Note: the PDK is modified. The flow below ran on IHP SG13G2 with a modified .lib file, in which the cells' delays, pin capacitances and power were randomly rescaled. The results are therefore not those of the original IHP SG13G2. The other PDK files (.lef, .gds, wire RC) are unchanged.

## src/rtl/grid_pkg.sv

```systemverilog
`default_nettype none
// ============================================================================
// Module      : grid_pkg
// Description : Shared types and default geometry for the grid frame writer.
//               Holds the FSM state enum, the cell count, the shadow RAM
//               address width and the rgb bus width.
// Revision    : 1.0 - initial release
// ============================================================================
package grid_pkg;

  localparam int c_grid_width  = 20;
  localparam int c_grid_height = 15;
  localparam int c_b_vga       = 4;
  localparam int c_cell_count  = c_grid_width * c_grid_height;
  localparam int c_addr_width  = $clog2(c_cell_count);
  localparam int c_rgb_width   = 3 * c_b_vga;

  typedef enum logic [1:0] {
    IDLE  = 2'd0,
    ARMED = 2'd1,
    SCAN  = 2'd2,
    DONE  = 2'd3
  } grid_state_t;

endpackage
`default_nettype wire

```

## src/rtl/cell_ram.sv

```systemverilog
`default_nettype none
// ============================================================================
// Module      : cell_ram
// Description : Simple dual-port shadow RAM. One write port, one read port
//               with a single registered read stage. Read-first on a
//               same-address collision. Contents are never reset; only the
//               read data register is cleared by reset.
// Revision    : 1.0 - initial release
// ============================================================================
module cell_ram #(
  parameter int DEPTH      = 300,
  parameter int ADDR_WIDTH = 9,
  parameter int DATA_WIDTH = 12
) (
  input  logic                  clock,
  input  logic                  reset,
  input  logic                  wr_en,
  input  logic [ADDR_WIDTH-1:0] wr_addr,
  input  logic [DATA_WIDTH-1:0] wr_data,
  input  logic                  rd_en,
  input  logic [ADDR_WIDTH-1:0] rd_addr,
  output logic [DATA_WIDTH-1:0] rd_data
);

  logic [DATA_WIDTH-1:0] r_mem [DEPTH];

  // Storage array: written by the host port, deliberately without reset.
  always_ff @(posedge clock) begin
    if (wr_en) begin
      r_mem[wr_addr] <= wr_data;
    end
  end

  // Registered read; non-blocking semantics return the pre-write value.
  always_ff @(posedge clock or posedge reset) begin
    if (reset) begin
      rd_data <= '0;
    end else if (rd_en) begin
      rd_data <= r_mem[rd_addr];
    end
  end

endmodule
`default_nettype wire

```

## src/rtl/grid_frame_writer.sv

```systemverilog
`default_nettype none
// ============================================================================
// Module      : grid_frame_writer
// Description : Shadow cell grid for the matrix display. Host logic writes
//               cells at any time; a commit arms a transfer that streams the
//               whole grid in raster order on the next vsync rising edge and
//               ends with a one-cycle update pulse.
//               Optional build macro GRID_FRAME_WRITER_DIRTY_EN: only cells
//               written since their last scan are flagged with cell_en.
// Revision    : 1.0 - initial release
// ============================================================================
module grid_frame_writer
  import grid_pkg::*;
#(
  parameter int GRID_WIDTH  = c_grid_width,
  parameter int GRID_HEIGHT = c_grid_height,
  parameter int B_WIDTH     = 5,
  parameter int B_HEIGHT    = 4,
  parameter int B_VGA       = c_b_vga
) (
  input  logic                  clock,
  input  logic                  reset,
  input  logic                  wr_en,
  input  logic [B_WIDTH-1:0]    wr_x,
  input  logic [B_HEIGHT-1:0]   wr_y,
  input  logic [3*B_VGA-1:0]    wr_rgb,
  input  logic                  commit,
  input  logic                  vsync,
  output logic                  busy,
  output logic                  pending,
  output logic [B_WIDTH-1:0]    cell_x,
  output logic [B_HEIGHT-1:0]   cell_y,
  output logic [3*B_VGA-1:0]    cell_rgb,
  output logic                  cell_en,
  output logic                  update
);

  // Geometry derived from the parameters so non-default grids stay coherent.
  localparam int c_cells = GRID_WIDTH * GRID_HEIGHT;
  localparam int c_aw    = $clog2(c_cells);
  localparam int c_rgbw  = 3 * B_VGA;

  localparam logic [c_aw-1:0]    c_last_addr = c_aw'(c_cells - 1);
  localparam logic [B_WIDTH-1:0] c_last_x    = B_WIDTH'(GRID_WIDTH - 1);

  grid_state_t       r_state;
  grid_state_t       w_state_next;
  logic              w_pending_next;
  logic              r_vsync_q;
  logic              w_vsync_rise;
  logic [c_aw-1:0]   r_scan_addr;
  logic [B_WIDTH-1:0]  r_scan_x;
  logic [B_HEIGHT-1:0] r_scan_y;
  logic              w_wr_ok;
  logic [c_aw-1:0]   w_wr_addr;
  logic              w_scanning;
  logic              w_cell_sel;

  assign w_vsync_rise = vsync & ~r_vsync_q;
  assign w_scanning   = (r_state == SCAN);

  // Out-of-range coordinates would alias onto other cells, so drop them.
  assign w_wr_ok   = wr_en && (int'(wr_x) < GRID_WIDTH) && (int'(wr_y) < GRID_HEIGHT);
  assign w_wr_addr = c_aw'(wr_y) * c_aw'(GRID_WIDTH) + c_aw'(wr_x);

  cell_ram #(
    .DEPTH      (c_cells),
    .ADDR_WIDTH (c_aw),
    .DATA_WIDTH (c_rgbw)
  ) u_cell_ram (
    .clock   (clock),
    .reset   (reset),
    .wr_en   (w_wr_ok),
    .wr_addr (w_wr_addr),
    .wr_data (wr_rgb),
    .rd_en   (w_scanning),
    .rd_addr (r_scan_addr),
    .rd_data (cell_rgb)
  );

`ifdef GRID_FRAME_WRITER_DIRTY_EN
  logic [c_cells-1:0] r_dirty;

  // Dirty flags: cleared as the cell is read, set by writes; a write in the
  // same cycle as the read is assigned last so the flag survives.
  always_ff @(posedge clock or posedge reset) begin
    if (reset) begin
      r_dirty <= '0;
    end else begin
      if (w_scanning) begin
        r_dirty[r_scan_addr] <= 1'b0;
      end
      if (w_wr_ok) begin
        r_dirty[w_wr_addr] <= 1'b1;
      end
    end
  end

  assign w_cell_sel = r_dirty[r_scan_addr];
`else
  assign w_cell_sel = 1'b1;
`endif

  // State, sticky pending flag and vsync history.
  always_ff @(posedge clock or posedge reset) begin
    if (reset) begin
      r_state   <= IDLE;
      pending   <= 1'b0;
      r_vsync_q <= 1'b0;
    end else begin
      r_state   <= w_state_next;
      pending   <= w_pending_next;
      r_vsync_q <= vsync;
    end
  end

  // Next-state logic; a commit arriving with the starting edge re-arms.
  always_comb begin
    w_state_next   = r_state;
    w_pending_next = pending;
    case (r_state)
      IDLE:    if (pending) w_state_next = ARMED;
      ARMED:   if (w_vsync_rise) begin
                 w_state_next   = SCAN;
                 w_pending_next = 1'b0;
               end
      SCAN:    if (r_scan_addr == c_last_addr) w_state_next = DONE;
      DONE:    w_state_next = IDLE;
      default: w_state_next = IDLE;
    endcase
    if (commit) begin
      w_pending_next = 1'b1;
    end
  end

  // Raster scan counters; held at zero outside SCAN so every scan starts at 0.
  always_ff @(posedge clock or posedge reset) begin
    if (reset) begin
      r_scan_addr <= '0;
      r_scan_x    <= '0;
      r_scan_y    <= '0;
    end else if (w_scanning && (r_scan_addr != c_last_addr)) begin
      r_scan_addr <= r_scan_addr + 1'b1;
      if (r_scan_x == c_last_x) begin
        r_scan_x <= '0;
        r_scan_y <= r_scan_y + 1'b1;
      end else begin
        r_scan_x <= r_scan_x + 1'b1;
      end
    end else begin
      r_scan_addr <= '0;
      r_scan_x    <= '0;
      r_scan_y    <= '0;
    end
  end

  // Registered stream outputs, delayed one cycle to line up with RAM data.
  always_ff @(posedge clock or posedge reset) begin
    if (reset) begin
      busy    <= 1'b0;
      cell_en <= 1'b0;
      update  <= 1'b0;
      cell_x  <= '0;
      cell_y  <= '0;
    end else begin
      busy    <= (w_state_next == SCAN) || (w_state_next == DONE);
      cell_en <= w_scanning && w_cell_sel;
      update  <= (r_state == DONE);
      if (w_scanning) begin
        cell_x <= r_scan_x;
        cell_y <= r_scan_y;
      end
    end
  end

endmodule
`default_nettype wire
```

## config.mk

```make
export PLATFORM = ihp-sg13g2
export DESIGN_NAME = grid_frame_writer
export DESIGN_NICKNAME = d
export VERILOG_FILES = /design/src/rtl/grid_pkg.sv /design/src/rtl/cell_ram.sv /design/src/rtl/grid_frame_writer.sv
export SDC_FILE = /design/constraint.sdc
export NUM_CORES = 2
export LEC_CHECK = 0
export BUFFER_PORTS_ARGS = -buffer_cell sg13g2_buf_2
export CORE_MARGIN = 20
export CORE_UTILIZATION = 54
export CTS_BUF_LIST = sg13g2_buf_4 sg13g2_buf_8
export DETAILED_ROUTE_END_ITERATION = 6
export GPL_ROUTABILITY_DRIVEN = 0
export LIB_FILES = /design/modified/sg13g2_stdcell_typ_1p20V_25C.lib
export PLACE_DENSITY_LB_ADDON = 0.3
export SLEW_MARGIN = 20
export SYNTH_ARGS = -nofsm -noshare
export SYNTH_HDL_FRONTEND = slang
export SYNTH_SLANG_ARGS = --single-unit
```

## constraint.sdc

```tcl
create_clock -name clock -period 1.3 [get_ports clock]
set_input_delay 0.13 -clock clock [delete_from_list [all_inputs] [get_ports clock]]
set_output_delay 0.13 -clock clock [all_outputs]
set_load 0.05 [all_outputs]
```

## ihp-sg13g2_excerpts/config.mk

```make
# Some lines of ihp-sg13g2/config.mk
# The design's config.mk overrides what is set with ?=.
export DONT_USE_CELLS += \
sg13g2_lgcp_1 \
sg13g2_sighold \
sg13g2_slgcp_1 \
sg13g2_dfrbp_2
export CORE_MARGIN ?= 17.5
export PLACE_DENSITY ?= 0.65
export MIN_ROUTING_LAYER    ?= Metal2
export MAX_ROUTING_LAYER    ?= Metal5
```

## ihp-sg13g2_excerpts/tech.lef

```lef
# Some lines of ihp-sg13g2/lef/sg13g2_tech.lef
LAYER Metal2
  TYPE ROUTING ;
  DIRECTION VERTICAL ;
  PITCH 0.48 ;
  WIDTH 0.20 ;
END Metal2
LAYER Metal3
  TYPE ROUTING ;
  DIRECTION HORIZONTAL ;
  PITCH 0.42 ;
  WIDTH 0.20 ;
END Metal3
LAYER Metal4
  TYPE ROUTING ;
  DIRECTION VERTICAL ;
  PITCH 0.48 ;
  WIDTH 0.20 ;
END Metal4
LAYER Metal5
  TYPE ROUTING ;
  DIRECTION HORIZONTAL ;
  PITCH 0.42 ;
  WIDTH 0.20 ;
END Metal5
# Some lines of ihp-sg13g2/lef/sg13g2_stdcell.lef
SITE CoreSite
  CLASS CORE ;
  SIZE 0.48 BY 3.78 ;
END CoreSite
```

## ihp-sg13g2_excerpts/setRC.tcl

```tcl
# Some lines of ihp-sg13g2/setRC.tcl
# Resistance in kohm and capacitance in pF, per um of wire. Final timing uses extracted values instead.
set_layer_rc -layer Metal2 -resistance 2.53519E-03 -capacitance 1.69121E-04
set_layer_rc -layer Metal3 -resistance 1.54329E-03 -capacitance 1.82832E-04
set_layer_rc -layer Metal4 -resistance 6.31424E-04 -capacitance 1.66454E-04
set_layer_rc -layer Metal5 -resistance 6.84051E-04 -capacitance 8.57431E-05
set_wire_rc -signal -resistance 2.07259E-03 -capacitance 1.73072E-04
set_wire_rc -clock -resistance 2.48603E-03 -capacitance 1.44812E-04
```

## ihp-sg13g2_excerpts/modified/cells.lib

```liberty
/* modified .lib: these are not the original PDK's values */
/* Excerpt of the modified library that the flow read. It holds, for a selection of cell families,
   the type with the most total area after synthesis. Some cells of the worst setup path after
   synthesis are included. Some of that path's arcs have their delay table, with only the index
   points near the path's slews and loads. Where several tables fit an arc's edges, the slowest sets
   its delay; tables that set no delay on this path are left out. Further tables are examples, with
   their first few index points only. Other cells, attributes and tables are omitted. */
/* /design/modified/sg13g2_stdcell_typ_1p20V_25C.lib (modified) */
library (sg13g2_stdcell_typ_1p20V_25C) {
  delay_model : table_lookup;
  capacitive_load_unit (1,pf);
  leakage_power_unit : "1pW";
  time_unit : "1ns";
  voltage_unit : "1V";
  nom_voltage : 1.2;
  power_lut_template (POWER_7x7ds1) {
    variable_1 : input_transition_time;
    variable_2 : total_output_net_capacitance;
  }
  lu_table_template (TIMING_DELAY_7x7ds1) {
    variable_1 : input_net_transition;
    variable_2 : total_output_net_capacitance;
  }
  power_lut_template (passive_POWER_7x1ds1) {
    variable_1 : input_transition_time;
  }
  cell (sg13g2_a221oi_1) {
    area : 14.5152;
    cell_leakage_power : 156.277;
    pin (Y) {
      direction : "output";
      function : "!((A1*A2)+(B1*B2)+C1)";
      timing () {
        related_pin : "C1";
        timing_sense : negative_unate;
        timing_type : combinational;
        when : "(A1 * !A2 * !B1 * !B2)";
        cell_fall (TIMING_DELAY_7x7ds1) {
          index_1 ("0.0186, 0.0966, 0.174");
          index_2 ("0.001, 0.0234, 0.039");
          values ( \
            "0.0167779, 0.0512835, 0.0745248", \
            "0.0336593, 0.0825333, 0.107629", \
            "0.0427799, 0.106044, 0.135422" \
          );
        }
      }
    }
    pin (A1) {
      direction : "input";
      capacitance : 0.00284789;
    }
    pin (A2) {
      direction : "input";
      capacitance : 0.00288237;
    }
    pin (B1) {
      direction : "input";
      capacitance : 0.00280755;
    }
    pin (B2) {
      direction : "input";
      capacitance : 0.00289977;
    }
    pin (C1) {
      direction : "input";
      capacitance : 0.00274166;
    }
  }
  cell (sg13g2_and2_1) {
    area : 9.072;
    cell_leakage_power : 239.441;
    pin (X) {
      direction : "output";
      function : "(A*B)";
      timing () {
        related_pin : "A";
        timing_sense : positive_unate;
        timing_type : combinational;
        cell_rise (TIMING_DELAY_7x7ds1) {
          index_1 ("0.0186, 0.0966, 0.174");
          index_2 ("0.001, 0.0234, 0.039");
          values ( \
            "0.0490601, 0.0999607, 0.132301", \
            "0.0728805, 0.124501, 0.156785", \
            "0.0885121, 0.140744, 0.173196" \
          );
        }
      }
    }
    pin (A) {
      direction : "input";
      capacitance : 0.00325448;
    }
    pin (B) {
      direction : "input";
      capacitance : 0.00324623;
    }
  }
  cell (sg13g2_buf_2) {
    area : 9.072;
    pin (X) {
      direction : "output";
      function : "A";
      timing () {
        related_pin : "A";
        timing_sense : positive_unate;
        timing_type : combinational;
        cell_rise (TIMING_DELAY_7x7ds1) {
          index_1 ("0.0186, 0.0966");
          index_2 ("0.078, 0.1296");
          values ( \
            "0.169967, 0.241918", \
            "0.20844, 0.280341" \
          );
        }
      }
    }
    pin (A) {
      direction : "input";
      capacitance : 0.00254068;
    }
  }
  cell (sg13g2_buf_8) {
    area : 23.5872;
    cell_leakage_power : 789.667;
    pin (X) {
      direction : "output";
      function : "A";
      internal_power () {
        related_pin : "A";
        rise_power (POWER_7x7ds1) {
          index_1 ("0.0186, 0.0966, 0.174");
          index_2 ("0.001, 0.1872");
          values ( \
            "0.0483469, 0.0538762", \
            "0.0473945, 0.0512206", \
            "0.0479896, 0.0504198" \
          );
        }
      }
    }
    pin (A) {
      direction : "input";
      capacitance : 0.00830881;
    }
  }
  cell (sg13g2_dfrbpq_1) {
    area : 48.9888;
    cell_leakage_power : 546.252;
    pin (Q) {
      direction : "output";
      function : "IQ";
      timing () {
        related_pin : "CLK";
        timing_sense : non_unate;
        timing_type : rising_edge;
        cell_rise (TIMING_DELAY_7x7ds1) {
          index_1 ("0.0186, 0.0966");
          index_2 ("0.001, 0.0234");
          values ( \
            "0.131302, 0.186107", \
            "0.162862, 0.21815" \
          );
        }
      }
    }
    pin (CLK) {
      direction : "input";
      capacitance : 0.00304665;
      internal_power () {
        rise_power (passive_POWER_7x1ds1) {
          index_1 ("0.0186, 0.0966, 0.174");
          values ( \
            "0.0101631, 0.00980766, 0.00983195" \
          );
        }
      }
    }
    pin (D) {
      direction : "input";
      capacitance : 0.00156158;
    }
    pin (RESET_B) {
      direction : "input";
      capacitance : 0.00559533;
    }
    ff (IQ,IQN) {
      clear : "RESET_B'";
      clocked_on : "CLK";
      next_state : "D";
    }
  }
  cell (sg13g2_inv_1) {
    area : 5.4432;
    cell_leakage_power : 110.256;
    pin (Y) {
      direction : "output";
      function : "!(A)";
      timing () {
        related_pin : "A";
        timing_sense : negative_unate;
        timing_type : combinational;
        cell_rise (TIMING_DELAY_7x7ds1) {
          index_1 ("0.0186, 0.0966");
          index_2 ("0.001, 0.0234, 0.039");
          values ( \
            "0.0160405, 0.0662196, 0.0999469", \
            "0.0310701, 0.0993556, 0.134427" \
          );
        }
      }
    }
    pin (A) {
      direction : "input";
      capacitance : 0.00283878;
    }
  }
  cell (sg13g2_mux2_1) {
    area : 18.144;
    cell_leakage_power : 362.118;
    pin (X) {
      direction : "output";
      function : "(!S*A0)+(S*A1)";
      internal_power () {
        related_pin : "S";
        rise_power (POWER_7x7ds1) {
          index_1 ("0.0186, 0.0966");
          index_2 ("0.001, 0.0234");
          values ( \
            "0.00825986, 0.00860621", \
            "0.00817674, 0.00850552" \
          );
        }
      }
    }
    pin (A0) {
      direction : "input";
      capacitance : 0.00280836;
    }
    pin (A1) {
      direction : "input";
      capacitance : 0.00291346;
    }
    pin (S) {
      direction : "input";
      capacitance : 0.00510081;
    }
  }
  cell (sg13g2_mux4_1) {
    area : 38.1024;
    pin (X) {
      direction : "output";
      function : "(A0*(!S0*!S1))+(A1*(S0*!S1))+(A2*(!S0*S1))+(A3*(S0*S1))";
      timing () {
        related_pin : "S0";
        timing_sense : negative_unate;
        timing_type : combinational;
        when : "(A2 * !A3 * S1)";
        cell_fall (TIMING_DELAY_7x7ds1) {
          index_1 ("0.174, 0.3294");
          index_2 ("0.001, 0.0234");
          values ( \
            "0.23112, 0.302956", \
            "0.264195, 0.335861" \
          );
        }
      }
    }
    pin (A0) {
      direction : "input";
      capacitance : 0.00281022;
    }
    pin (A1) {
      direction : "input";
      capacitance : 0.00278734;
    }
    pin (A2) {
      direction : "input";
      capacitance : 0.00280886;
    }
    pin (A3) {
      direction : "input";
      capacitance : 0.00287124;
    }
    pin (S0) {
      direction : "input";
      capacitance : 0.00833127;
    }
    pin (S1) {
      direction : "input";
      capacitance : 0.00506823;
    }
  }
  cell (sg13g2_nand2_1) {
    area : 7.2576;
    cell_leakage_power : 112.119;
    pin (Y) {
      direction : "output";
      function : "!(A*B)";
      timing () {
        related_pin : "B";
        timing_sense : negative_unate;
        timing_type : combinational;
        cell_rise (TIMING_DELAY_7x7ds1) {
          index_1 ("0.0186, 0.0966, 0.174");
          index_2 ("0.001, 0.0234, 0.039");
          values ( \
            "0.0185354, 0.0631659, 0.0934752", \
            "0.0365656, 0.0934311, 0.124609", \
            "0.0461565, 0.11767, 0.152217" \
          );
        }
      }
    }
    pin (A) {
      direction : "input";
      capacitance : 0.00291479;
    }
    pin (B) {
      direction : "input";
      capacitance : 0.0030079;
    }
  }
  cell (sg13g2_nor2_2) {
    area : 10.8864;
    cell_leakage_power : 281.964;
    pin (Y) {
      direction : "output";
      function : "!(A+B)";
    }
    pin (A) {
      direction : "input";
      capacitance : 0.00603545;
    }
    pin (B) {
      direction : "input";
      capacitance : 0.00582849;
    }
  }
  cell (sg13g2_nor4_1) {
    area : 10.8864;
    pin (Y) {
      direction : "output";
      function : "!(A+B+C+D)";
      timing () {
        related_pin : "C";
        timing_sense : negative_unate;
        timing_type : combinational;
        cell_rise (TIMING_DELAY_7x7ds1) {
          index_1 ("0.0186, 0.0966");
          index_2 ("0.001, 0.0234");
          values ( \
            "0.10056, 0.375484", \
            "0.125213, 0.402099" \
          );
        }
      }
    }
    pin (A) {
      direction : "input";
      capacitance : 0.00310622;
    }
    pin (B) {
      direction : "input";
      capacitance : 0.00312312;
    }
    pin (C) {
      direction : "input";
      capacitance : 0.00309122;
    }
    pin (D) {
      direction : "input";
      capacitance : 0.00294589;
    }
  }
  cell (sg13g2_o21ai_1) {
    area : 9.072;
    cell_leakage_power : 148.169;
    pin (Y) {
      direction : "output";
      function : "!((A1+A2)*B1)";
      timing () {
        related_pin : "A1";
        timing_sense : negative_unate;
        timing_type : combinational;
        cell_rise (TIMING_DELAY_7x7ds1) {
          index_1 ("0.0186, 0.0966");
          index_2 ("0.001, 0.0234");
          values ( \
            "0.0534732, 0.178902", \
            "0.0762786, 0.204826" \
          );
        }
      }
    }
    pin (A1) {
      direction : "input";
      capacitance : 0.00441673;
    }
    pin (A2) {
      direction : "input";
      capacitance : 0.00437619;
    }
    pin (B1) {
      direction : "input";
      capacitance : 0.00420462;
    }
  }
  cell (sg13g2_or3_1) {
    area : 12.7008;
    cell_leakage_power : 141.431;
    pin (X) {
      direction : "output";
      function : "(A+B+C)";
      timing () {
        related_pin : "A";
        timing_sense : positive_unate;
        timing_type : combinational;
        cell_rise (TIMING_DELAY_7x7ds1) {
          index_1 ("0.0186, 0.0966");
          index_2 ("0.001, 0.0234");
          values ( \
            "0.0380883, 0.0779962", \
            "0.0622108, 0.102351" \
          );
        }
      }
    }
    pin (A) {
      direction : "input";
      capacitance : 0.00254235;
    }
    pin (B) {
      direction : "input";
      capacitance : 0.00247708;
    }
    pin (C) {
      direction : "input";
      capacitance : 0.00235502;
    }
  }
  cell (sg13g2_tiehi) {
    area : 7.2576;
    cell_leakage_power : 97.551;
    pin (L_HI) {
      direction : "output";
      function : "1";
    }
  }
  cell (sg13g2_xnor2_1) {
    area : 14.5152;
    cell_leakage_power : 350.581;
    pin (Y) {
      direction : "output";
      function : "!(A^B)";
      timing () {
        related_pin : "A";
        timing_sense : non_unate;
        timing_type : combinational;
        cell_rise (TIMING_DELAY_7x7ds1) {
          index_1 ("0.0186, 0.0966, 0.174");
          index_2 ("0.001, 0.0234");
          values ( \
            "0.0299179, 0.102528", \
            "0.0450658, 0.120221", \
            "0.054476, 0.135502" \
          );
        }
      }
    }
    pin (A) {
      direction : "input";
      capacitance : 0.00573423;
    }
    pin (B) {
      direction : "input";
      capacitance : 0.00519008;
    }
  }
}
```

# results with the modified .lib
# --- Use of the excerpt's cells after synthesis ---
synth_cells_by_type:
  columns: ["cell_type", "count", "total_area_um2"]
  rows:
  - ["dfrbpq_1", 3645, 178564.2]
  - ["mux2_1", 3650, 66225.6]
  - ["mux4_1", 814, 31015.4]
  - ["buf_8", 276, 6510.1]
  - ["o21ai_1", 221, 2004.9]
  - ["a221oi_1", 130, 1887.0]
  - ["nor2_2", 148, 1611.2]
  - ["nand2_1", 212, 1538.6]
  - ["buf_2", 163, 1478.7]
  - ["and2_1", 70, 635.0]
  - ["nor4_1", 19, 206.8]
  - ["xnor2_1", 14, 203.2]
  - ["or3_1", 13, 165.1]
  - ["inv_1", 27, 147.0]
  - ["tiehi", 1, 7.3]
  - ["types not in the excerpt (26)", 1874, 20939.4]
  - ["total", 11277, 313139.4]

# --- Cell delays on the worst setup path before layout ---
# Ideal clock, no wire load.
synth_path_start:
  path_kind: "register -> register"
  launch_clock_arrival_ns: 0.0000
synth_path_arcs:
  columns: ["cell_type", "arc", "edge_in_out", "input_transition_ns", "fanout", "output_load_pF", "cell_delay_ns", "t_out_ns"]
  rows:
  - ["dfrbpq_1", "CLK -> Q", "rise -> rise", 0.0000, 1, 0.0084, 0.1420, 0.1420]
  - ["buf_8", "A -> X", "rise -> rise", 0.0384, 7, 0.0403, 0.0809, 0.2229]
  - ["buf_8", "A -> X", "rise -> rise", 0.0342, 7, 0.0309, 0.0752, 0.2980]
  - ["buf_4", "A -> X", "rise -> rise", 0.0295, 9, 0.0696, 0.1328, 0.4309]
  - ["buf_2", "A -> X", "rise -> rise", 0.0844, 10, 0.0945, 0.2254, 0.6563]
  - ["mux4_1", "S0 -> X", "rise -> fall", 0.2005, 1, 0.0028, 0.2426, 0.8989]
  - ["mux4_1", "A3 -> X", "fall -> fall", 0.0360, 1, 0.0029, 0.1649, 1.0638]
  - ["nand2_1", "B -> Y", "fall -> rise", 0.0343, 1, 0.0029, 0.0261, 1.0899]
  - ["a21oi_1", "A1 -> Y", "rise -> fall", 0.0211, 1, 0.0031, 0.0330, 1.1229]
  - ["nor4_1", "C -> Y", "fall -> rise", 0.0323, 1, 0.0028, 0.1272, 1.2501]
  - ["a221oi_1", "C1 -> Y", "rise -> fall", 0.1174, 1, 0.0016, 0.0375, 1.2876]
synth_capture:
  arrival_time_ns: 1.2876
  required_ns: 1.1927
  slack_ns: -0.0948

# results with the modified .lib
==> summary.md <==
| Metric | Value |
|---|---|
| Status | complete, but fails checks |
| Routed length per instance | 41.04 um |
| CP endpoint kind | register |
| TritonCTS clock tree | built |
| Placement Rows | 200 |
| Die Width | 801.5 um |
| Critical path depth in cells | 12 |
| H-tree depth | 7 |
| WHS Path Cells | 7 |
| Initial Util | 54.41% |
| Initial antenna violation count | 23 |
| Vias in the first global route | 114200 |
| Critical Path RT | 1.82 ns |
| Total GRT Usage | 13.87% |
| Placed cells | 16620 |
| Ranking of synthesized cells by area | dfrbpq_1 (57%), mux2_1 (21%), mux4_1 (9.9%), buf_8 (2.1%), buf_4 (1.3%) |
| # clock sinks | 3645 |
| Total grt overflow | 0 |
| Tap cell count | 0 |
| Final Cell Area | 0.3809 mm^2 |
| Post-place instance area | 0.3607 mm^2 |
| Clk_skew | 0.01824 ns |
| Global-route wire length before repair | 1002000 um |
| Root Buffer | buf_8 |
| Crit path max fanout | 7 |
| Critical Path AT | 2.47 ns |
| Mapped Area | 0.3131 mm^2 |
| Worst setup path class | register to register |
| Worst skew pair latency | 0.64 ns |
| Core Footprint | 0.5755 mm^2 |
| Critical Path Slowest Stage Cell | nor3_1 |
| Max-fanout violation count | 5 |
| Synth Warn # | 1 |
| Yosys reg bits | 3645 |
| DR iter-0 viols | 6469 |
| Most used cell, CP | buf_16 |
| Commonest non-fill, non-tap cell in the layout | mux2_1 |
| # Max-Cap Violations | 0 |
| CTS Buffer Depth | 5 |
| Violated checks | max-fanout violations, negative setup slack |
| Synth cell types | 41 |
| Metal3 WL | 333900 um |
| Final worst setup slack | -0.6592 ns |
| Final Hold Viols | 0 |
| Element type at the critical path start | register |
| IO buf count | 50 |
| RSZ-0062 raised after global routing | yes |
| P per Cell Area | 672.8 mW/mm^2 |
| CP delay by family, top | buffers and inverters |
| Max Slew Vio Count | 0 |
| Critical-path cell list | buf_16 > buf_16 > buf_16 > buf_2 > mux4_1 > nor3_1 > nor4_1 > buf_2 > o21ai_1 > nand4_1 > a21oi_2 > o21ai_1 |
| Setup TNS | -7.804 ns |
| Pleak | 23180 nW |
| Crit share post-route | 150.7% |
| Final-report setup violation count | 33 |
| Worst hold path type | input pin to register |
| First-pass DRT Iterations | 5 |
| Detail Route Antenna Nets | 0 |
| TritonCTS Buffers | 654 |
| Post-synthesis cell type with the largest combined area | dfrbpq_1 |
| Avg Inst Size Synth | 27.77 um^2 |
| Min cycle time layout | 1.959 ns |
| I/O pins | 51 |
| Clock Pin Slew Worst Setup and Hold Paths | 0.04 ns |
| Via count | 108200 |
| Die ar. | 0.6424 mm^2 |
| Metal2 Wirelength | 349500 um |
| Commonest cells after routing, fill and taps aside | mux2_1 (3647), dfrbpq_1 (3628), tiehi (3600) |
| Filler cells | 24700 |
| Largest net degree at the start of global routing | 17 |
| Mapped Cells | 11280 |
| Sequential share of the synthesized area | 57.02% |
| Slowest cell delay on critical path | 0.31 ns |
| Metal4 wire length | 29320 um |
| Vias per inst | 6.217 |
| Height of the die | 801.5 um |
| Count of buffer and inverter cells on the critical path | 5 |
| Detailed placement HPWL | 555400 um |
| Synth top area share | 57.02% |
| Worst R2R Path Depth | 12 |
| Final cell count without fillers | 17400 |
| Syn-to-layout area delta | 21.65% |
| Top sig layer | Metal5 |
| Slew Limit Headroom | 81.63% |
| Post-layout nets | 17360 |
| Max VDD drop | 0.01652 V |
| Max frequency | 510.4 MHz |
| Pin slew with the least headroom to its limit | 0.4607 ns |
| Share of layout cells above drive strength 1 | 17.62% |
| Wire length after detailed routing | 714200 um |
| DRC viols | 0 |
| Power Total | 256.3 mW |
## power breakdown
part	switching, mW	total, mW	internal (mW)
combinational	9.69	24.8	15.1
clock	31.3	84.0	52.7
sequential	1.93	147	145
total	42.9	256	213
## final cells by class
class,count,area (um^2),area share (%)
diodes,5,27.22,0.007145
clock buffers,709,16720,4.390
clock inverters,5,36.29,0.009526
inverters,29,161.5,0.04239
multi-input cells,6367,118000,30.98
flip-flops and latches,3645,178600,46.88
tie cells,3600,26130,6.859
repair buffers,3041,41230,10.82
## worst register-to-register path: cells and delay by family (launching register included)
| family | cells | stage delay, ns |
|---|---|---|
| buffers and inverters | 5 | 0.60 |
| muxes | 1 | 0.28 |
| and+or+nand+nor | 3 | 0.57 |
| DFF | 1 | 0.18 |
| AOI/OAI and AO/OA | 3 | 0.21 |
## path summary, 6_finish.rpt
| check | from | to | slack, ns |
|---|---|---|---|
| max in group asynchronous | reset | r_scan_addr[1] | 0.72 |
| min in group asynchronous | reset | cell_y[3] | 0.21 |
| worst max register to register | r_scan_addr[0] | u_cell_ram.rd_data[0] | -0.66 |
| worst min register to register | cell_x[4] | cell_x[4] | 0.24 |
| worst min-delay path | wr_y[2] | u_cell_ram.r_mem[281][0] | 0.11 |
| worst max-delay path | r_scan_addr[0] | u_cell_ram.rd_data[0] | -0.66 |
## metrics by stage
step                      setup WS [ns]  hold slack [ns]  utilization [%]
after global placement           -1.071           0.2227            62.67
after detailed placement         -1.092           0.2228            62.68
final                           -0.6592           0.1117            66.19
after CTS                       -0.6120          0.01136            66.03
after floorplan                -0.03657           0.1571                -
after global routing            -0.6955          0.02079            66.19
## kinds of logic after synthesis
group           after synthesis  share of synthesized area, %
mux                        4634                         32.14
flops                      3645                         57.02
buf+inv                    1264                         5.392
simple gates               1058                         3.114
compound gates              653                         2.229
xor+xnor                     22                        0.1020
other cells                   1                      0.002318
## cell usage after synthesis
cell	instances
nand2_2	111
o21ai_1	221
nand3_1	76
inv_1	27
nor3_1	46
mux4_1	814
nor2_2	148
nand4_1	40
xor2_1	8
buf_8	276
inv_2	2
a21oi_1	125
mux2_1	3650
a21o_1	16
nand2b_1	146
tiehi	1
mux2_2	170
nor4_1	19
buf_16	26
and2_2	1
a21oi_2	1
nor2_1	105
and2_1	70
or3_1	13
xnor2_1	14
a221oi_1	130
or4_1	5
and3_2	1
buf_2	163
or2_1	14
nand2_1	212
and3_1	5
nor3_2	2
a22oi_1	160
dfrbpq_1	3645
nand3b_1	5
buf_1	499
buf_4	271
nor2b_1	35
nor2b_2	1
and4_1	3
## layer usage
layer | GRT usage [%] | vias up
Metal1 | - | 53910
Metal2 | 31.45 | 51440
Metal3 | 23.81 | 2752
Metal4 | 0.8421 | 78
Metal5 | 0.04251 | -
## registers in the layout, summed over array words and instances (netlist names)
signal,count
cell_en,1
u_cell_ram.rd_data,12
r_scan_y,4
r_vsync_q,1
busy,1
update,1
pending,1
cell_y,4
r_scan_x,5
u_cell_ram.r_mem,3600
cell_x,5
r_scan_addr,9
r_state,1
## repair_timing
action | in CTS | in global routing
setup buffers | 36 | 23
pin swaps | 71 | 58
resized for setup | 267 | 96
hold buffers | 21 | 0
hold endpoints to repair | 772 | 0
endpoints found under the setup margin | 42 | 206
Note: power is estimated with default switching activity, not from simulation.
